==> config.mk <==
export PLATFORM = ihp-sg13g2
export DESIGN_NAME = seg_scan_decoder_flat
export DESIGN_NICKNAME = d
export VERILOG_FILES = /design/src/rtl/seg_scan_if.sv /design/src/rtl/seg_scan_decoder.sv /design/src/flat_wrapper.sv
export SDC_FILE = /design/constraint.sdc
export NUM_CORES = 1
export LEC_CHECK = 0
export ABC_AREA = 1
export ABC_CLOCK_PERIOD_IN_PS = 2400
export BUFFER_PORTS_ARGS = -buffer_cell sg13g2_buf_2
export CORE_MARGIN = 25
export CORE_UTILIZATION = 45
export CTS_CLUSTER_DIAMETER = 200
export CTS_CLUSTER_SIZE = 5
export DETAILED_ROUTE_END_ITERATION = 6
export HOLD_SLACK_MARGIN = 0.05
export PLACE_DENSITY = 0.66
export SYNTH_ARGS = -nofsm -noshare
export SYNTH_HDL_FRONTEND = slang
export SYNTH_SLANG_ARGS = --single-unit
==> constraint.sdc <==
create_clock -name clk -period 2.4 [get_ports clk]
set_input_delay 0.36 -clock clk [delete_from_list [all_inputs] [get_ports clk]]
set_output_delay 0.36 -clock clk [all_outputs]
set_load 0.01 [all_outputs]
==> src/rtl/seg_scan_if.sv <==
// Bus between a multiplexed seven-segment driver (master) and the scan decoder (slave):
// the active-low segment/anode lines plus the decoded per-digit results.
interface seg_scan_if #(
    parameter int NUM_DIGITS = 4,
    parameter int IDX_W      = 2
);
    logic [6:0]              seg_n;
    logic [NUM_DIGITS-1:0]   an_n;
    logic [4*NUM_DIGITS-1:0] digits;
    logic [NUM_DIGITS-1:0]   digit_valid;
    logic [NUM_DIGITS-1:0]   digit_blank;
    logic [NUM_DIGITS-1:0]   digit_err;
    logic                    update;
    logic [IDX_W-1:0]        update_idx;
    logic                    frame_done;
    logic                    sel_err;

    modport master (
        output seg_n, an_n,
        input  digits, digit_valid, digit_blank, digit_err,
        input  update, update_idx, frame_done, sel_err
    );

    modport slave (
        input  seg_n, an_n,
        output digits, digit_valid, digit_blank, digit_err,
        output update, update_idx, frame_done, sel_err
    );
endinterface

==> src/rtl/seg_scan_decoder.sv <==
// Reconstructs the decimal value of each digit on a time-multiplexed, active-low
// seven-segment bus once a segment/anode pair has been stable for STABLE_CYCLES samples.
module seg_scan_decoder #(
    parameter int NUM_DIGITS    = 4,
    parameter int IDX_W         = 2,
    parameter int STABLE_CYCLES = 4
) (
    input  logic       clk,
    input  logic       rst,
    seg_scan_if.slave  bus
);
    localparam logic [7:0] STABLE_LAST = 8'(STABLE_CYCLES - 1);
    localparam logic [NUM_DIGITS-1:0] ALL_SEEN = {NUM_DIGITS{1'b1}};

    typedef enum logic [1:0] {
        S_IDLE  = 2'd0,
        S_TRACK = 2'd1,
        S_HOLD  = 2'd2
    } state_t;

    // Packs {bcd[3:0], valid, blank, err}; exactly one flag is ever set.
    function automatic logic [6:0] decode_seg(input logic [6:0] seg);
        case (seg)
            7'h40:   decode_seg = {4'd0, 3'b100};
            7'h79:   decode_seg = {4'd1, 3'b100};
            7'h24:   decode_seg = {4'd2, 3'b100};
            7'h30:   decode_seg = {4'd3, 3'b100};
            7'h19:   decode_seg = {4'd4, 3'b100};
            7'h12:   decode_seg = {4'd5, 3'b100};
            7'h02:   decode_seg = {4'd6, 3'b100};
            7'h78:   decode_seg = {4'd7, 3'b100};
            7'h00:   decode_seg = {4'd8, 3'b100};
            7'h10:   decode_seg = {4'd9, 3'b100};
            7'h7F:   decode_seg = {4'hF, 3'b010};
            default: decode_seg = {4'hF, 3'b001};
        endcase
    endfunction

    logic [6:0]              r_seg_q, r_seg_prev;
    logic [NUM_DIGITS-1:0]   r_an_q, r_an_prev;
    state_t                  r_state, w_state_next;
    logic [7:0]              r_cnt, w_cnt_next;
    logic                    w_capture;
    logic [NUM_DIGITS-1:0]   r_seen, w_seen_next;
    logic [4*NUM_DIGITS-1:0] r_digits;
    logic [NUM_DIGITS-1:0]   r_valid, r_blank, r_err;
    logic                    r_update, r_frame_done, r_sel_err, r_illegal_prev;
    logic [IDX_W-1:0]        r_update_idx, w_idx;
    logic [3:0]              w_low_cnt;
    logic                    w_legal, w_illegal, w_changed;
    logic [6:0]              w_dec;

    // Select decode: count low anode bits and remember the position of the last one.
    always_comb begin
        w_low_cnt = 4'd0;
        w_idx     = '0;
        for (int i = 0; i < NUM_DIGITS; i++) begin
            if (!r_an_q[i]) begin
                w_low_cnt = w_low_cnt + 4'd1;
                w_idx     = IDX_W'(i);
            end else begin
                w_low_cnt = w_low_cnt;
            end
        end
        w_legal     = (w_low_cnt == 4'd1);
        w_illegal   = (w_low_cnt > 4'd1);
        w_changed   = (r_seg_q != r_seg_prev) || (r_an_q != r_an_prev);
        w_dec       = decode_seg(r_seg_q);
        w_seen_next = r_seen | (NUM_DIGITS'(1) << w_idx);
    end

    // Input stage plus the previous sample used for change detection.
    always_ff @(posedge clk) begin
        if (rst) begin
            r_seg_q    <= 7'h7F;
            r_an_q     <= {NUM_DIGITS{1'b1}};
            r_seg_prev <= 7'h7F;
            r_an_prev  <= {NUM_DIGITS{1'b1}};
        end else begin
            r_seg_q    <= bus.seg_n;
            r_an_q     <= bus.an_n;
            r_seg_prev <= r_seg_q;
            r_an_prev  <= r_an_q;
        end
    end

    // FSM state and stability counter registers.
    always_ff @(posedge clk) begin
        if (rst) begin
            r_state <= S_IDLE;
            r_cnt   <= 8'd0;
        end else begin
            r_state <= w_state_next;
            r_cnt   <= w_cnt_next;
        end
    end

    // Next-state logic; a pair change always wins over a pending capture.
    always_comb begin
        w_state_next = r_state;
        case (r_state)
            S_IDLE: begin
                if (w_legal) w_state_next = S_TRACK;
                else         w_state_next = S_IDLE;
            end
            S_TRACK: begin
                if (!w_legal)                  w_state_next = S_IDLE;
                else if (w_changed)            w_state_next = S_TRACK;
                else if (r_cnt == STABLE_LAST) w_state_next = S_HOLD;
                else                           w_state_next = S_TRACK;
            end
            S_HOLD: begin
                if (!w_legal)       w_state_next = S_IDLE;
                else if (w_changed) w_state_next = S_TRACK;
                else                w_state_next = S_HOLD;
            end
            default: w_state_next = S_IDLE;
        endcase
    end

    // Counter update and capture strobe.
    always_comb begin
        w_cnt_next = r_cnt;
        w_capture  = 1'b0;
        case (r_state)
            S_IDLE: begin
                if (w_legal) w_cnt_next = 8'd1;
                else         w_cnt_next = 8'd0;
            end
            S_TRACK: begin
                if (!w_legal) begin
                    w_cnt_next = 8'd0;
                end else if (w_changed) begin
                    w_cnt_next = 8'd1;
                end else if (r_cnt == STABLE_LAST) begin
                    w_cnt_next = r_cnt + 8'd1;
                    w_capture  = 1'b1;
                end else begin
                    w_cnt_next = r_cnt + 8'd1;
                end
            end
            S_HOLD: begin
                if (!w_legal)       w_cnt_next = 8'd0;
                else if (w_changed) w_cnt_next = 8'd1;
                else                w_cnt_next = r_cnt;
            end
            default: w_cnt_next = 8'd0;
        endcase
    end

    // Captured digit storage, frame tracking and status pulses.
    always_ff @(posedge clk) begin
        if (rst) begin
            r_digits       <= {NUM_DIGITS{4'hF}};
            r_valid        <= '0;
            r_blank        <= '0;
            r_err          <= '0;
            r_update       <= 1'b0;
            r_update_idx   <= '0;
            r_frame_done   <= 1'b0;
            r_seen         <= '0;
            r_sel_err      <= 1'b0;
            r_illegal_prev <= 1'b0;
        end else begin
            r_update       <= w_capture;
            r_sel_err      <= w_illegal && !r_illegal_prev;
            r_illegal_prev <= w_illegal;
            r_frame_done   <= 1'b0;
            if (w_capture) begin
                r_digits[{w_idx, 2'b00} +: 4] <= w_dec[6:3];
                r_valid[w_idx] <= w_dec[2];
                r_blank[w_idx] <= w_dec[1];
                r_err[w_idx]   <= w_dec[0];
                r_update_idx   <= w_idx;
                // The completing capture starts the next frame empty.
                if (w_seen_next == ALL_SEEN) begin
                    r_frame_done <= 1'b1;
                    r_seen       <= '0;
                end else begin
                    r_seen       <= w_seen_next;
                end
            end else begin
                r_update_idx <= r_update_idx;
            end
        end
    end

    assign bus.digits      = r_digits;
    assign bus.digit_valid = r_valid;
    assign bus.digit_blank = r_blank;
    assign bus.digit_err   = r_err;
    assign bus.update      = r_update;
    assign bus.update_idx  = r_update_idx;
    assign bus.frame_done  = r_frame_done;
    assign bus.sel_err     = r_sel_err;
endmodule

==> src/flat_wrapper.sv <==
// flat-port wrapper written by rule: the top's interface ports become plain ports
module seg_scan_decoder_flat 
#(
    parameter int NUM_DIGITS    = 4,
    parameter int IDX_W         = 2,
    parameter int STABLE_CYCLES = 4
)
  (clk, rst, bus_seg_n, bus_an_n, bus_digits, bus_digit_valid, bus_digit_blank, bus_digit_err, bus_update, bus_update_idx, bus_frame_done, bus_sel_err);
  seg_scan_if #(.NUM_DIGITS(NUM_DIGITS), .IDX_W(IDX_W)) bus_i ();
  input  logic clk;
  input  logic rst;
  input wire logic [$bits(bus_i.seg_n)-1:0] bus_seg_n;
  input wire logic [$bits(bus_i.an_n)-1:0] bus_an_n;
  output wire logic [$bits(bus_i.digits)-1:0] bus_digits;
  output wire logic [$bits(bus_i.digit_valid)-1:0] bus_digit_valid;
  output wire logic [$bits(bus_i.digit_blank)-1:0] bus_digit_blank;
  output wire logic [$bits(bus_i.digit_err)-1:0] bus_digit_err;
  output wire logic [$bits(bus_i.update)-1:0] bus_update;
  output wire logic [$bits(bus_i.update_idx)-1:0] bus_update_idx;
  output wire logic [$bits(bus_i.frame_done)-1:0] bus_frame_done;
  output wire logic [$bits(bus_i.sel_err)-1:0] bus_sel_err;
  assign bus_i.seg_n = bus_seg_n;
  assign bus_i.an_n = bus_an_n;
  assign bus_digits = bus_i.digits;
  assign bus_digit_valid = bus_i.digit_valid;
  assign bus_digit_blank = bus_i.digit_blank;
  assign bus_digit_err = bus_i.digit_err;
  assign bus_update = bus_i.update;
  assign bus_update_idx = bus_i.update_idx;
  assign bus_frame_done = bus_i.frame_done;
  assign bus_sel_err = bus_i.sel_err;
  seg_scan_decoder #(.NUM_DIGITS(NUM_DIGITS), .IDX_W(IDX_W), .STABLE_CYCLES(STABLE_CYCLES)) u_core (.clk(clk), .rst(rst), .bus(bus_i));
endmodule
==> ihp-sg13g2_excerpts/config.mk <==
# From ihp-sg13g2/config.mk (excerpt)
# A value set with ?= is a default, which the design's own settings replace.
export DONT_USE_CELLS += \
sg13g2_lgcp_1 \
sg13g2_sighold \
sg13g2_slgcp_1 \
sg13g2_dfrbp_2
export IO_PLACER_V ?= Metal2
export IO_PLACER_H ?= Metal3
export MIN_ROUTING_LAYER    ?= Metal2
export MAX_ROUTING_LAYER    ?= Metal5
==> ihp-sg13g2_excerpts/tech.lef <==
# From ihp-sg13g2/lef/sg13g2_tech.lef (excerpt)
LAYER Metal2
  TYPE ROUTING ;
  DIRECTION VERTICAL ;
  PITCH 0.48 ;
  WIDTH 0.20 ;
END Metal2
LAYER Metal3
  TYPE ROUTING ;
  DIRECTION HORIZONTAL ;
  PITCH 0.42 ;
  WIDTH 0.20 ;
END Metal3
LAYER Metal4
  TYPE ROUTING ;
  DIRECTION VERTICAL ;
  PITCH 0.48 ;
  WIDTH 0.20 ;
END Metal4
LAYER Metal5
  TYPE ROUTING ;
  DIRECTION HORIZONTAL ;
  PITCH 0.42 ;
  WIDTH 0.20 ;
END Metal5
# From ihp-sg13g2/lef/sg13g2_stdcell.lef (excerpt)
SITE CoreSite
  CLASS CORE ;
  SIZE 0.48 BY 3.78 ;
END CoreSite
==> ihp-sg13g2_excerpts/setRC.tcl <==
# From ihp-sg13g2/setRC.tcl (excerpt)
# Resistance in kohm and capacitance in pF, per um of wire. Final timing uses extracted values instead.
set_layer_rc -layer Metal2 -resistance 2.53519E-03 -capacitance 1.69121E-04
set_layer_rc -layer Metal3 -resistance 1.54329E-03 -capacitance 1.82832E-04
set_layer_rc -layer Metal4 -resistance 6.31424E-04 -capacitance 1.66454E-04
set_layer_rc -layer Metal5 -resistance 6.84051E-04 -capacitance 8.57431E-05
set_wire_rc -signal -resistance 2.07259E-03 -capacitance 1.73072E-04
set_wire_rc -clock -resistance 2.48603E-03 -capacitance 1.44812E-04
==> ihp-sg13g2_excerpts/cells.lib <==
/* Parts of the Liberty data used for synthesis and timing (excerpt, values as in the source). It
   holds, for a selection of cell families, the type with the most total area after synthesis of run
   1. It also covers part of the worst setup path after layout of run 1. Delay tables are given for
   some arcs of that path, cut to the rows and columns near its slews and loads. Other cells,
   attributes and tables are omitted. */
/* ihp-sg13g2/lib/sg13g2_stdcell_typ_1p20V_25C.lib */
library (sg13g2_stdcell_typ_1p20V_25C) {
  delay_model : table_lookup;
  capacitive_load_unit (1,pf);
  leakage_power_unit : "1pW";
  time_unit : "1ns";
  voltage_unit : "1V";
  input_threshold_pct_fall : 50;
  input_threshold_pct_rise : 50;
  nom_temperature : 25;
  nom_voltage : 1.2;
  output_threshold_pct_fall : 50;
  output_threshold_pct_rise : 50;
  slew_lower_threshold_pct_fall : 20;
  slew_lower_threshold_pct_rise : 20;
  slew_upper_threshold_pct_fall : 80;
  slew_upper_threshold_pct_rise : 80;
  operating_conditions (sg13g2_stdcell_typ_1p20V_25C) {
    process : 1;
    temperature : 25;
    voltage : 1.2;
  }
  lu_table_template (TIMING_DELAY_7x7ds1) {
    variable_1 : input_net_transition;
    variable_2 : total_output_net_capacitance;
  }
  cell (sg13g2_a21oi_2) {
    area : 14.5152;
    pin (Y) {
      direction : "output";
      function : "!((A1*A2)+B1)";
      max_capacitance : 0.6;
      timing () {
        related_pin : "A2";
        timing_sense : negative_unate;
        timing_type : combinational;
        cell_rise (TIMING_DELAY_7x7ds1) {
          index_1 ("0.0186, 0.0966");
          index_2 ("0.001, 0.0468");
          values ( \
            "0.0509954, 0.185723", \
            "0.0785486, 0.218856" \
          );
        }
      }
    }
    pin (A1) {
      direction : "input";
      capacitance : 0.00581304;
      rise_capacitance : 0.00575811;
      fall_capacitance : 0.00586796;
    }
    pin (A2) {
      direction : "input";
      capacitance : 0.00608028;
      rise_capacitance : 0.00617136;
      fall_capacitance : 0.0059892;
    }
    pin (B1) {
      direction : "input";
      capacitance : 0.00564011;
      rise_capacitance : 0.00578165;
      fall_capacitance : 0.00549856;
    }
  }
  cell (sg13g2_dfrbpq_1) {
    area : 48.9888;
    cell_leakage_power : 510.516;
    pin (Q) {
      direction : "output";
      function : "IQ";
      max_capacitance : 0.3;
      timing () {
        related_pin : "CLK";
        timing_sense : non_unate;
        timing_type : rising_edge;
        cell_rise (TIMING_DELAY_7x7ds1) {
          index_1 ("0.0186, 0.0966, 0.174");
          index_2 ("0.0234, 0.039, 0.0648");
          values ( \
            "0.221556, 0.264872, 0.336742", \
            "0.259702, 0.303134, 0.374646", \
            "0.28525, 0.328671, 0.400172" \
          );
        }
      }
    }
    pin (CLK) {
      direction : "input";
      capacitance : 0.00276968;
      rise_capacitance : 0.00296935;
      fall_capacitance : 0.00253673;
    }
    pin (D) {
      direction : "input";
      capacitance : 0.00141962;
      rise_capacitance : 0.00140953;
      fall_capacitance : 0.00142972;
    }
    pin (RESET_B) {
      direction : "input";
      capacitance : 0.00508666;
      rise_capacitance : 0.00509659;
      fall_capacitance : 0.00507838;
    }
    ff (IQ,IQN) {
      clear : "RESET_B'";
      clocked_on : "CLK";
      next_state : "D";
    }
  }
  cell (sg13g2_inv_1) {
    area : 5.4432;
    cell_leakage_power : 63.0032;
    pin (Y) {
      direction : "output";
      function : "!(A)";
      max_capacitance : 0.3;
    }
    pin (A) {
      direction : "input";
      capacitance : 0.00286745;
      rise_capacitance : 0.0029192;
      fall_capacitance : 0.00281571;
    }
  }
  cell (sg13g2_nand2_1) {
    area : 7.2576;
    cell_leakage_power : 81.2456;
    pin (Y) {
      direction : "output";
      function : "!(A*B)";
      max_capacitance : 0.3;
    }
    pin (A) {
      direction : "input";
      capacitance : 0.00288593;
      rise_capacitance : 0.00292764;
      fall_capacitance : 0.00284422;
    }
    pin (B) {
      direction : "input";
      capacitance : 0.00297812;
      rise_capacitance : 0.00309603;
      fall_capacitance : 0.0028602;
    }
  }
  cell (sg13g2_nand3_1) {
    area : 9.072;
    pin (Y) {
      direction : "output";
      function : "!(A*B*C)";
      max_capacitance : 0.3;
      timing () {
        related_pin : "A";
        timing_sense : negative_unate;
        timing_type : combinational;
        cell_rise (TIMING_DELAY_7x7ds1) {
          index_1 ("0.0186, 0.0966, 0.174");
          index_2 ("0.001, 0.0234");
          values ( \
            "0.0256186, 0.0893872", \
            "0.0492942, 0.132368", \
            "0.0610425, 0.166523" \
          );
        }
      }
    }
    pin (A) {
      direction : "input";
      capacitance : 0.00287977;
      rise_capacitance : 0.00291574;
      fall_capacitance : 0.0028438;
    }
    pin (B) {
      direction : "input";
      capacitance : 0.00300949;
      rise_capacitance : 0.00311491;
      fall_capacitance : 0.00290407;
    }
    pin (C) {
      direction : "input";
      capacitance : 0.00297917;
      rise_capacitance : 0.00310025;
      fall_capacitance : 0.00285809;
    }
  }
  cell (sg13g2_nor2_1) {
    area : 7.2576;
    cell_leakage_power : 82.9235;
    pin (Y) {
      direction : "output";
      function : "!(A+B)";
      max_capacitance : 0.3;
    }
    pin (A) {
      direction : "input";
      capacitance : 0.00304068;
      rise_capacitance : 0.00301218;
      fall_capacitance : 0.00306918;
    }
    pin (B) {
      direction : "input";
      capacitance : 0.00291906;
      rise_capacitance : 0.00299277;
      fall_capacitance : 0.00284534;
    }
  }
  cell (sg13g2_nor2_2) {
    area : 10.8864;
    pin (Y) {
      direction : "output";
      function : "!(A+B)";
      max_capacitance : 0.3;
      timing () {
        related_pin : "B";
        timing_sense : negative_unate;
        timing_type : combinational;
        cell_rise (TIMING_DELAY_7x7ds1) {
          index_1 ("0.174, 0.3294, 0.6408, 1.263");
          index_2 ("0.001, 0.0234");
          values ( \
            "0.062146, 0.161613", \
            "0.0767924, 0.204997", \
            "0.0960221, 0.26652", \
            "0.121341, 0.34647" \
          );
        }
      }
    }
    pin (A) {
      direction : "input";
      capacitance : 0.00580332;
      rise_capacitance : 0.0057576;
      fall_capacitance : 0.00584904;
    }
    pin (B) {
      direction : "input";
      capacitance : 0.00560432;
      rise_capacitance : 0.00575112;
      fall_capacitance : 0.00545751;
    }
  }
}
The excerpt's cells in the synthesized netlist of run 1
- instances and area (library cell ; count ; area of all instances (um^2)):
    dfrbpq_1 ; 70 ; 3429.2
    nand2_1 ; 107 ; 776.6
    nor2_1 ; 60 ; 435.5
    nand3_1 ; 31 ; 281.2
    inv_1 ; 37 ; 201.4
    nor2_2 ; 8 ; 87.1
    a21oi_2 ; 2 ; 29.0
    types not in the excerpt (22) ; 92 ; 950.7
    all cells ; 407 ; 6190.7

Worst setup path after layout of run 1, arc by arc
Loads are pin plus wire capacitance. Wire resistance can move a delay away from a plain table lookup.
- path kind: register to register
- clock arrival at the launching flip-flop: 0.3321 ns
- arc by arc (library cell ; timing arc ; transitions ; input wire delay (ns) ; input slew (ns) ; fanout ; output load (pF) ; cell delay (ns)):
    dfrbpq_1 ; CLK->Q ; rise->rise ; 0.0000 ; 0.0323 ; 4 ; 0.0298 ; 0.2456
    inv_2 ; A->Y ; rise->fall ; 0.0006 ; 0.1264 ; 6 ; 0.0321 ; 0.1002
    a21oi_2 ; A2->Y ; fall->rise ; 0.0003 ; 0.0789 ; 2 ; 0.0118 ; 0.1051
    nor2_2 ; B->Y ; rise->fall ; 0.0001 ; 0.0772 ; 4 ; 0.0196 ; 0.0697
    nor3_2 ; C->Y ; fall->rise ; 0.0002 ; 0.0513 ; 7 ; 0.0324 ; 0.1997
    nand3_1 ; B->Y ; rise->fall ; 0.0005 ; 0.2311 ; 7 ; 0.0442 ; 0.4037
    nor2_2 ; B->Y ; fall->rise ; 0.0003 ; 0.3842 ; 5 ; 0.0221 ; 0.2076
    nand2_1 ; A->Y ; rise->fall ; 0.0003 ; 0.1791 ; 1 ; 0.0068 ; 0.1019
    nand3_1 ; A->Y ; fall->rise ; 0.0001 ; 0.0752 ; 1 ; 0.0020 ; 0.0464
- data arrival time: 1.8142 ns
- data required time: 2.6121 ns
- slack: 0.7979 ns

==> summary.md, run 1 <==
| Metric | Value |
|---|---|
| Outcome | finished with violations |
| Failing checks | max-fanout violations |
| Initial Util | 46.8% |
| Global route total overflow | 0 |
| Slew Limit Headroom | 84.7% |
| Busiest grt layer | Metal2 |
| PostCTS Resize Cnt | 0 |
| Number of global-route vias before repair | 2869 |
| Slew Viols, Final | 0 |
| H-Tree Depth | 4 |
| Cts hold-fix bufs | 0 |
| Metal4 GRT Util | 0% |
| Clk Latency, worst-skew pair | 0.33 ns |
| Antenna cell count | 0 |
| # DRC | 0 |
| Slew @ Worst Pin | 0.384 ns |
| FP Rows | 30 |
| Clock sink count | 70 |
| Syn avg cell area | 15.2 um^2 |
| Fillers | 783 |
| Crit path kind | register to register |
| Core area | 13200 um^2 |
| Largest net degree at the start of global routing | 17 |
| Largest family of logic cells by synthesized area | simple AND/OR/NAND/NOR gates |
| GRT Resource Usage Total | 5.53% |
| XOR/XNOR share of the synthesized area | 2.58% |
| PortBufs | 45 |
| Die Wd | 167 um |
| Post-synth cell types | 29 |
| Die height | 167 um |
| GR Util Metal3 | 8.49% |
| CTS Buffer Depth | 2 |
| Final setup fails | 0 |
| Synth Instances | 407 |
| Register bit count reported by yosys | 70 |
| Crit Path Max Fanout | 7 |
| Crit start category | register |
| Num CTS Buffers | 17 |
| Router iterations before antenna repair | 4 |
| Post-synthesis sequential area ratio | 55.4% |
| Compound-Gate Fraction of Synth Area | 2.61% |
| Post-CTS Setup Bufs | 0 |
| Clock Pin Slew Worst Setup and Hold Paths | 0.03 ns |
| RSZ-0062 raised after global routing | no |
| Metal4 routed WL | 104 um |
| Dpl hpwl | 8450 um |
| Placer Congestion | 0.506 |
| First-pass GRT wire length | 17700 um |
| Max-fanout violation count | 1 |
| Max cap viols | 0 |
| Area Growth Syn to Fin | 21.8% |
| Routed Wire Length | 10500 um |
| CP peak stage delay | 0.40 ns |
| Boundary pin count | 46 |
| N_taps | 0 |
| Post-synthesis simple-gate area fraction | 33.9% |
| Worst Setup End Kind | register |
| Hold Vio Cnt, Final | 0 |
| Crit path max-delay family | simple AND/OR/NAND/NOR gates |
| Grt Metal2 use | 14.3% |
| Finished Cell Area | 7540 um^2 |
| Fraction of layout cells with a size suffix above 1 | 15.8% |
| Crit path DAT | 1.81 ns |
| Yosys warning count | 1 |
| Buffers plus inverters on the worst setup path | 1 |
| Layout Utilization | 57.0% |
| Cell Area, Placed | 7090 um^2 |
| Power Dens Cells | 328 nW/um^2 |
| Initial antenna violation count | 0 |
| LEAKAGE | 382 nW |
| Antenna Nets Post-Route | 0 |
| Setup TNS | 0 ns |
| Vias | 2728 |
| Iter 0 DRT Violations | 113 |
| Post-Syn Area | 6190 um^2 |
| Clock Skew | 0.00333 ns |
| Wire per inst | 19.1 um |
| DR WL Metal3 | 4540 um |
| Slowest cell on crit path | nand3_1 |
| Worst vdd ir | 6.02 mV |
| Die Area | 28000 um^2 |
| CTS tree | built |
| Worst Path Required | 2.61 ns |
| Fmax achieved | 624 MHz |
| Via/cell ratio | 4.96 |
| Metal2 WL | 5870 um |
| HP Class | primary input to register |
| Root buf cell | buf_4 |
| Min Tclk post-route | 1.60 ns |
| Multiplexer area fraction after synthesis | 0% |
| Crit share post-route | 66.8% |
| CP cell instances | inv_2, a21oi_2, nor2_2, nor3_2, nand3_1, nor2_2, nand2_1, nand3_1 |
| Final-stage net count | 555 |
-- Yosys cell counts --
master	count	area [um^2]
nand2_1	107	777
dfrbpq_1	70	3430
nor2_1	60	435
inv_1	37	201
nand3_1	31	281
nand2b_1	15	136
nor3_1	10	90.7
xnor2_1	10	145
a21oi_1	9	81.6
nor2_2	8	87.1
nand4_1	7	76.2
nor2b_1	6	54.4
buf_1	5	36.3
nand2_2	5	54.4
buf_2	4	36.3
inv_2	3	21.8
nor2b_2	3	38.1
o21ai_1	3	27.2
a21oi_2	2	29.0
buf_4	2	29.0
nor3_2	2	32.7
a21o_1	1	12.7
a22oi_1	1	10.8
and2_1	1	9.07
inv_4	1	10.9
nand2b_2	1	14.5
nor4_1	1	10.9
tiehi	1	7.26
xor2_1	1	14.5
-- sequential cells by signal, summed over array words and instances (netlist names), 4 cells and up --
signal / count
u_core.r_seg_prev: 7
u_core.bus.digits: 16
u_core.bus.digit_blank: 4
u_core.bus.digit_err: 4
u_core.r_an_q: 4
u_core.r_an_prev: 4
u_core.r_seen: 4
u_core.bus.digit_valid: 4
u_core.r_cnt: 8
u_core.r_seg_q: 7
-- area by class of cell --
cell class,count,area (um^2),share of cell area (%)
clock buffer,17,392,5.20
clock inverter,10,54.4,0.722
inverter,41,234,3.10
multi-input combinational,284,2420,32.1
sequential,70,3430,45.5
tie,70,508,6.74
timing repair buffer,58,503,6.67
-- logic make-up (layout without fill, tap and decap cells) --
group	after synthesis	count (layout)
AND/OR/NAND/NOR	257	257
buffers and inverters	52	126
other	1	70
XOR/XNOR	11	11
AO/OA/AOI/OAI	16	16
flip-flops	70	70
-- cell usage in the layout, fill, tap and decap left out, drive strengths merged --
master and instances:
nand3 31, nand2b 16, a21o 1, nor3 12, o21ai 3, inv 51, buf 75, nor2 68
a22oi 1, nor2b 9, a21oi 11, tiehi 70, nand4 7, xnor2 10, nand2 112, dfrbpq 70
nor4 1, xor2 1, and2 1
-- metrics by stage --
step           total power [mW]  setup slack (ns)  instances  hold WS (ns)
2_1_floorplan              1.62              1.25        476         0.214
3_3_place_gp               1.65             0.859        523         0.219
3_5_place_dp               1.65             0.792        523         0.219
4_1_cts                    2.49             0.784        550         0.170
5_1_grt                    2.56             0.570        550         0.149
6_report                   2.47             0.798        550         0.182
-- report_power, final --
group / switching [mW] / internal [mW]
clock: 0.321 / 0.514
combinational: 0.0630 / 0.0336
sequential: 0.0116 / 1.53
total: 0.396 / 2.08
-- worst paths after layout --
kind	startpoint	depth (start not counted)	end	slack [ns]
worst min register to register	u_core.r_illegal_prev$_SDFF_PP0_	1	u_core.bus.sel_err$_SDFF_PP0_	0.23
worst max register to register	u_core.r_an_q[3]$_SDFF_PP1_	8	u_core.bus.digits[2]$_SDFFE_PP1P_	0.80
worst min-delay path	bus_seg_n[4]	2	u_core.r_seg_q[4]$_SDFF_PP1_	0.18
worst max-delay path	u_core.r_an_q[3]$_SDFF_PP1_	8	u_core.bus.digits[2]$_SDFFE_PP1P_	0.80
-- worst register-to-register path: cells and delay by family (launching register included) --
kind | cells | stage delay, ns
compound gates | 1 | 0.11
buf+inv | 1 | 0.10
flops | 1 | 0.25
simple gates | 6 | 1.03
-- routing by layer --
layer   vias to the layer above  share of wire (%)
Metal2                     1171                 56
Metal1                     1538                  -
Metal5                        -                  0
Metal3                       19                 43
Metal4                        0               0.99
(Power assumes the default switching activity.)
==> inputs of run 2 (changes only) <==
ABC_AREA = 0   (was 1)
ABC_CLOCK_PERIOD_IN_PS = 1500   (was 2400)
clock period = 1.5 ns   (was 2.4 ns; I/O delays follow)
==> summary.md, run 2 <==
| Metric | Value |
|---|---|
| Dpl hpwl | 8490 um (+0.52%) |
| Largest register FFs | 16 (unchanged) |
| Boundary pin count | 46 (unchanged) |
| HP Class | primary input to register |
| Iter 0 DRT Violations | 135 (+19%) |
| Clock Skew | 0.00438 ns (+0.00106 ns) |
| Register bit count reported by yosys | 70 (unchanged) |
| Fmax achieved | 704 MHz (+13%) |
| Max-fanout violation count | 1 (unchanged) |
| Comb pwr share | 4.9% (+1.0 points) |
| Worst Path Required | 1.71 ns (-0.90 ns) |
| Placed Instances | 478 (-8.6%) |
| Initial antenna violation count | 0 (unchanged) |
| Yosys warning count | 1 (unchanged) |
| Clk Latency, worst-skew pair | 0.33 ns (about the same) |
| Hold path cells | 2 (unchanged) |
| Min Tclk post-route | 1.42 ns (-0.182 ns) |
| Top cell type's share of synthesized area | 55.0% (-0.42 points) |
| Reg-to-reg startpoint | u_core.r_an_q[2]$_SDFF_PP1_ |
| Slew Viols, Final | 0 (unchanged) |
| Die height | 168 um (+0.27%) |
| Largest net degree at the start of global routing | 17 (unchanged) |
| Layout Utilization | 60.2% (+3.2 points) |
| Crit start category | register |
| Worst vdd ir | 4.79 mV (-20%) |
| Internal cell power | 3.36 mW (+62%) |
| Crit Path Max Fanout | 7 (unchanged) |
| Placer Congestion | 0.491 (-2.9%) |
| Max cap viols | 0 (unchanged) |
| Via/cell ratio | 5.30 (+6.8%) |
| Routed Wire Length | 11400 um (+8.4%) |
| Global route total overflow | 0 (unchanged) |
| Die Area | 28100 um^2 (+0.53%) |
| Antenna Nets Post-Route | 0 (unchanged) |
| GRT Resource Usage Total | 5.66% (+0.14 points) |
| Final Non-Filler Cells | 531 (-3.5%) |
| Num CTS Buffers | 17 (unchanged) |
| Clk pwr share | 33.6% (-0.2 points) |
| Vias | 2814 (+3.2%) |
| CTS Buffer Depth | 2 (unchanged) |
| Worst Setup End Kind | register |
| Outcome | finished with violations |
| PortBufs | 45 (unchanged) |
| Clock Pin Slew Worst Setup and Hold Paths | 0.03 ns (about the same) |
| Fraction of layout cells with a size suffix above 1 | 19.2% (+3.4 points) |
| Initial Util | 47.0% (+0.16 points) |
| Antenna cell count | 0 (unchanged) |
| Router iterations before antenna repair | 4 (unchanged) |
| Wire per inst | 21.5 um (+12%) |
| Number of global-route vias before repair | 2928 (+2.1%) |
| CTS tree | built |
| Clock sink count | 70 (unchanged) |
| Commonest cells after routing, fill and taps aside | 70 x tiehi, 66 x dfrbpq_1, 53 x buf_2, 45 x buf_1, 31 x nand2_1 |
| Post-synth cell types | 39 (+34%) |
| Area Growth Syn to Fin | 28.1% |
| R2R depth | 8 (unchanged) |
| Min-delay src | rst |
| # DRC | 0 (unchanged) |
| Crit share post-route | 94.6% (+28 points) |
| Slew @ Worst Pin | 0.263 ns (-0.121 ns) |
| Post-synthesis sequential area ratio | 55.0% (-0.42 points) |
| Post-Syn Area | 6240 um^2 (+0.76%) |
| First-pass GRT wire length | 18100 um (+2.5%) |
| Hold Path End | u_core.bus.digit_valid[1]$_SDFFE_PP0P_ |
| LEAKAGE | 371 nW (-2.8%) |
| N_taps | 0 (unchanged) |
| Die Wd | 168 um (+0.27%) |
| Crit path DAT | 1.63 ns (-0.18 ns) |
| Most common cell after layout, fill and taps aside | tiehi |
| Hold Vio Cnt, Final | 0 (unchanged) |
| RR Endpoint | u_core.r_cnt[5]$_SDFFE_PP0P_ |
| Slew Limit Headroom | 89.5% (+4.8 points) |
| Synth Instances | 342 (-16%) |
| Top cells by area, synth | dfrbpq_1 55%, a21oi_1 3.8%, nand2_1 3.6%, or2_1 3.5%, nor3_1 3.2% |
| Root buf cell | buf_4 |
| Switching Fraction | 16.3% (+0.28 points) |
| Power Dens Cells | 502 nW/um^2 (+53%) |
| R2R setup slack | 0.08 ns (-0.72 ns) |
| Core area | 13300 um^2 (+0.41%) |
| Area leader, netlist | dfrbpq_1 |
| Syn avg cell area | 18.2 um^2 (+20%) |
| Failing checks | max-fanout violations |
| Sequential Power Share | 61.4% (-0.9 points) |
| FP Rows | 30 (unchanged) |
| H-Tree Depth | 4 (unchanged) |
| Final-stage net count | 536 (-3.4%) |
| Post-synth top cells | 70 x dfrbpq_1, 31 x nand2_1, 26 x a21oi_1 |
| Count leader, synth | dfrbpq_1 |
| Final setup fails | 0 (unchanged) |
| Switching pwr | 0.653 mW (+65%) |
| Top_reg_cell synth | dfrbpq_1 |
| Crit path kind | register to register |
[run 2: repair_timing]
action,CTS,global route
hold buffers,10,1
setup buffers,1,14
hold endpoints to repair,10,1
setup endpoints to repair,8,40
gates resized for setup,1,18
pin swaps,1,13
[run 2: per-stage QoR]
stage	power, mW	instance area (um^2)	hold WS (ns)	setup slack [ns]	setup TNS [ns]
detailed placement	2.64	7160	0.221	-0.00476	-0.00476
global route	4.15	7990	0.0803	-0.0404	-0.215
floorplan	2.61	6740	0.214	0.172	0
finish	4.01	7990	0.0914	0.0803	0
CTS	4.02	7780	0.0527	0.00536	0
global placement	2.64	7160	0.218	0.0190	0
[run 2: worst max-delay path by stage]
stage / slack (ns) / cells past startpoint / from / to
4_1_cts: 0.005 / 8 / u_core.r_cnt[7]$_SDFFE_PP0P_ / u_core.bus.digits[12]$_SDFFE_PP1P_
3_5_place_dp: -0.005 / 7 / u_core.r_seg_q[6]$_SDFF_PP1_ / u_core.bus.digits[4]$_SDFFE_PP1P_
5_1_grt: -0.04 / 8 / u_core.r_an_q[2]$_SDFF_PP1_ / u_core.r_cnt[5]$_SDFFE_PP0P_
3_3_place_gp: 0.02 / 6 / u_core.r_cnt[7]$_SDFFE_PP0P_ / u_core.r_seen[2]$_SDFFE_PP0P_
2_1_floorplan: 0.17 / 8 / u_core.r_seg_q[6]$_SDFF_PP1_ / u_core.bus.digit_err[1]$_SDFFE_PP0P_
6_report: 0.08 / 8 / u_core.r_an_q[2]$_SDFF_PP1_ / u_core.r_cnt[5]$_SDFFE_PP0P_
[run 2: final cells by class]
| type | count | area, um^2 |
|---|---|---|
| fill | 722 | 5290 |
| sequential | 70 | 3440 |
| multi-input combinational | 244 | 2470 |
| timing repair buffer | 114 | 1100 |
| tie | 70 | 508 |
| clock buffer | 17 | 392 |
| clock inverter | 10 | 54.4 |
| inverter | 6 | 32.7 |
[run 2: cell families after synthesis]
kind of cell / Yosys count / share of synthesized area (%)
other cells: 1 / 0.116
mux: 5 / 1.48
compound gates: 59 / 9.62
xor+xnor: 13 / 3.03
flops: 70 / 55.0
simple gates: 167 / 24.5
buf+inv: 27 / 6.25
[run 2: power groups by stage]
stage                     Combinational, mW  Sequential [mW]  Clock (mW)
after global placement                0.160             2.48           0
after detailed placement              0.162             2.48           0
final                                 0.198             2.46        1.35
after CTS                             0.179             2.46        1.38
after floorplan                       0.131             2.48           0
after global routing                  0.220             2.46        1.46
[run 2: worst max-delay path, stage by stage (launching register included)]
cell	delay, ns
dfrbpq_1	0.21
buf_1	0.14
nand3_1	0.14
nor2_1	0.13
a221oi_1	0.08
buf_2	0.13
or4_1	0.28
a21oi_1	0.10
a21o_1	0.09
[run 2: per-layer routing]
metal   up-vias  track usage, %  routed length (um)
Metal1     1527               -                   -
Metal2     1228            14.5                6170
Metal3       59            8.79                4890
Metal4        0          0.0317                 348
Metal5        -               0                   0
==> inputs of run 3 (changes only) <==
CORE_UTILIZATION = 57   (was 45)
PLACE_DENSITY = 0.81   (was 0.66)
==> summary.md, run 3 (same netlist as run 2, synthesis figures left out) <==
| Metric | Value |
|---|---|
| H-Tree Depth | 4 (unchanged) |
| Core area | 10600 um^2 (-20%) |
| Area Growth Syn to Fin | 26.8% |
| Largest net degree at the start of global routing | 17 (unchanged) |
| Crit Path Max Fanout | 8 (+1) |
| Worst Path Required | 1.70 ns (about the same) |
| Worst Setup End Kind | register |
| Clk Latency, worst-skew pair | 0.33 ns (about the same) |
| Placed Instances | 478 (unchanged) |
| Fraction of layout cells with a size suffix above 1 | 17.9% (-1.3 points) |
| Die Wd | 155 um (-7.8%) |
| Setup slack after layout | 0.0559 ns (-0.0244 ns) |
| Crit path max-delay family | simple AND/OR/NAND/NOR gates |
| Metal4 routed WL | 412 um (+18%) |
| Largest register FFs | 16 (unchanged) |
| Worst vdd ir | 5.78 mV (+21%) |
| Dpl hpwl | 8530 um (+0.46%) |
| Slew Viols, Final | 0 (unchanged) |
| HP Class | primary input to register |
| Commonest cells after routing, fill and taps aside | 70 x tiehi, 69 x dfrbpq_1, 51 x buf_2, 39 x buf_1, 31 x nand2_1 |
| Crit path DAT | 1.64 ns (about the same) |
| Initial antenna violation count | 0 (unchanged) |
| Failing checks | max-fanout violations |
| GRT Resource Usage Total | 6.48% (+0.82 points) |
| Final Non-Filler Cells | 524 (-1.3%) |
| Global route total overflow | 0 (unchanged) |
| Hold WS | 0.225 ns (+0.134 ns) |
| RSZ-0062 raised after global routing | yes |
| Number of global-route vias before repair | 2787 (-4.8%) |
| Buffers plus inverters on the worst setup path | 2 (unchanged) |
| Die Area | 23900 um^2 (-15%) |
| Wire per inst | 21.2 um (-1.2%) |
| Vias | 2758 (-2.0%) |
| Outcome | finished with violations |
| Routed Wire Length | 11100 um (-2.5%) |
| Placement Setup Slack | -0.00645 ns (-0.00169 ns) |
| Root buf cell | buf_4 |
| Most common cell after layout, fill and taps aside | tiehi |
| Slowest cell on crit path | or4_1 |
| Clock sink count | 70 (unchanged) |
| Crit share post-route | 96.3% (+1.6 points) |
| Placer Congestion | 0.504 (+2.6%) |
| CTS tree | built |
| Power Dens Cells | 505 nW/um^2 (+0.72%) |
| Most used cell, CP | buf_4 |
| Iter 0 DRT Violations | 171 (+27%) |
| CP peak stage delay | 0.28 ns (about the same) |
| N_taps | 0 (unchanged) |
| FP Rows | 27 (-10%) |
| Slew Limit Headroom | 90.4% (+0.93 points) |
| Max cap viols | 0 (unchanged) |
| CTS Buffer Depth | 2 (unchanged) |
| First-pass GRT wire length | 17500 um (-3.2%) |
| # DRC | 0 (unchanged) |
| Max-fanout violation count | 1 (unchanged) |
| Clock Pin Slew Worst Setup and Hold Paths | 0.03 ns (about the same) |
| Die height | 155 um (-7.8%) |
| Antenna cell count | 0 (unchanged) |
| Clock Skew | 0.00394 ns (-0.000440 ns) |
| Boundary pin count | 46 (unchanged) |
| Final-stage net count | 529 (-1.3%) |
| Num CTS Buffers | 17 (unchanged) |
| Slew @ Worst Pin | 0.240 ns (-0.0232 ns) |
| Hold Vio Cnt, Final | 0 (unchanged) |
| DR WL Metal3 | 4350 um (-11%) |
| Via/cell ratio | 5.26 (-0.68%) |
| Min Tclk post-route | 1.44 ns (+0.0244 ns) |
| Hold path cells | 3 (+1) |
| Stages on worst setup path | 8 (unchanged) |
| Crit start category | register |
| R2R depth | 8 (unchanged) |
| Antenna Nets Post-Route | 0 (unchanged) |
| Overall power | 4.00 mW (-0.30%) |
| Router iterations before antenna repair | 5 (+1) |
| Metal2 WL | 6360 um (+3.1%) |
| Initial Util | 58.7% (+12 points) |
| LEAKAGE | 218 nW (-41%) |
| Crit path kind | register to register |
| PortBufs | 45 (unchanged) |
| CP cell instances | xnor2_1, nand4_1, buf_4, or4_1, nor3_2, buf_4, nand2_1, o21ai_1 |
| Fmax achieved | 692 MHz (-1.7%) |
| Final setup fails | 0 (unchanged) |
## run 3: final timing paths
kind / start / to / slack [ns]
setup / recovery: u_core.r_seg_q[1]$_SDFF_PP1_ / u_core.bus.digit_valid[0]$_SDFFE_PP0P_ / 0.06
setup reg to reg: u_core.r_seg_q[1]$_SDFF_PP1_ / u_core.bus.digit_valid[0]$_SDFFE_PP0P_ / 0.06
hold reg to reg: u_core.r_illegal_prev$_SDFF_PP0_ / u_core.bus.sel_err$_SDFF_PP0_ / 0.24
hold / removal: rst / u_core.bus.digit_blank[1]$_SDFFE_PP0P_ / 0.23
## run 3: power by group
group	switching, mW	total (mW)	internal (mW)
sequential	0.0163	2.46	2.44
clock	0.519	1.34	0.822
combinational	0.108	0.194	0.0852
## run 3: layout make-up
type	instances	area (um^2)
sequential	70	3430
fill	482	2720
multi-input combinational	244	2450
timing repair buffer	107	1040
tie	70	508
clock buffer	17	392
clock inverter	10	54.4
inverter	6	32.7
## run 3: timing repair
action	4_1_cts	5_1_grt
endpoints found under the setup margin	11	36
hold buffers	6	5
pin swaps	2	7
setup buffers	1	7
endpoints found under the hold margin	6	5
resized for setup	0	9
cloned	0	0
## run 3: tightest hold or removal path: cells and delay by family
kind                   cells  cell delay (ns)
buffers and inverters      2             0.23
AOI/OAI and AO/OA          1             0.05
## run 3: metal layers
| metal | global-route usage [%] | part of all wire (%) | vias to the layer above |
|---|---|---|---|
| Metal5 | 0 | 0 | - |
| Metal4 | 0.191 | 3.7 | 0 |
| Metal3 | 9.25 | 39 | 76 |
| Metal2 | 17.5 | 57 | 1178 |
| Metal1 | - | - | 1504 |
## run 3: stage by stage
| step | util (%) | cell area [um^2] | setup TNS (ns) |
|---|---|---|---|
| after floorplan | - | 6740 | 0 |
| after global placement | 67.2 | 7140 | 0 |
| after detailed placement | 67.2 | 7140 | -0.0122 |
| after CTS | 72.5 | 7710 | 0 |
| after global routing | 74.4 | 7910 | -0.0410 |
| final | 74.4 | 7910 | 0 |
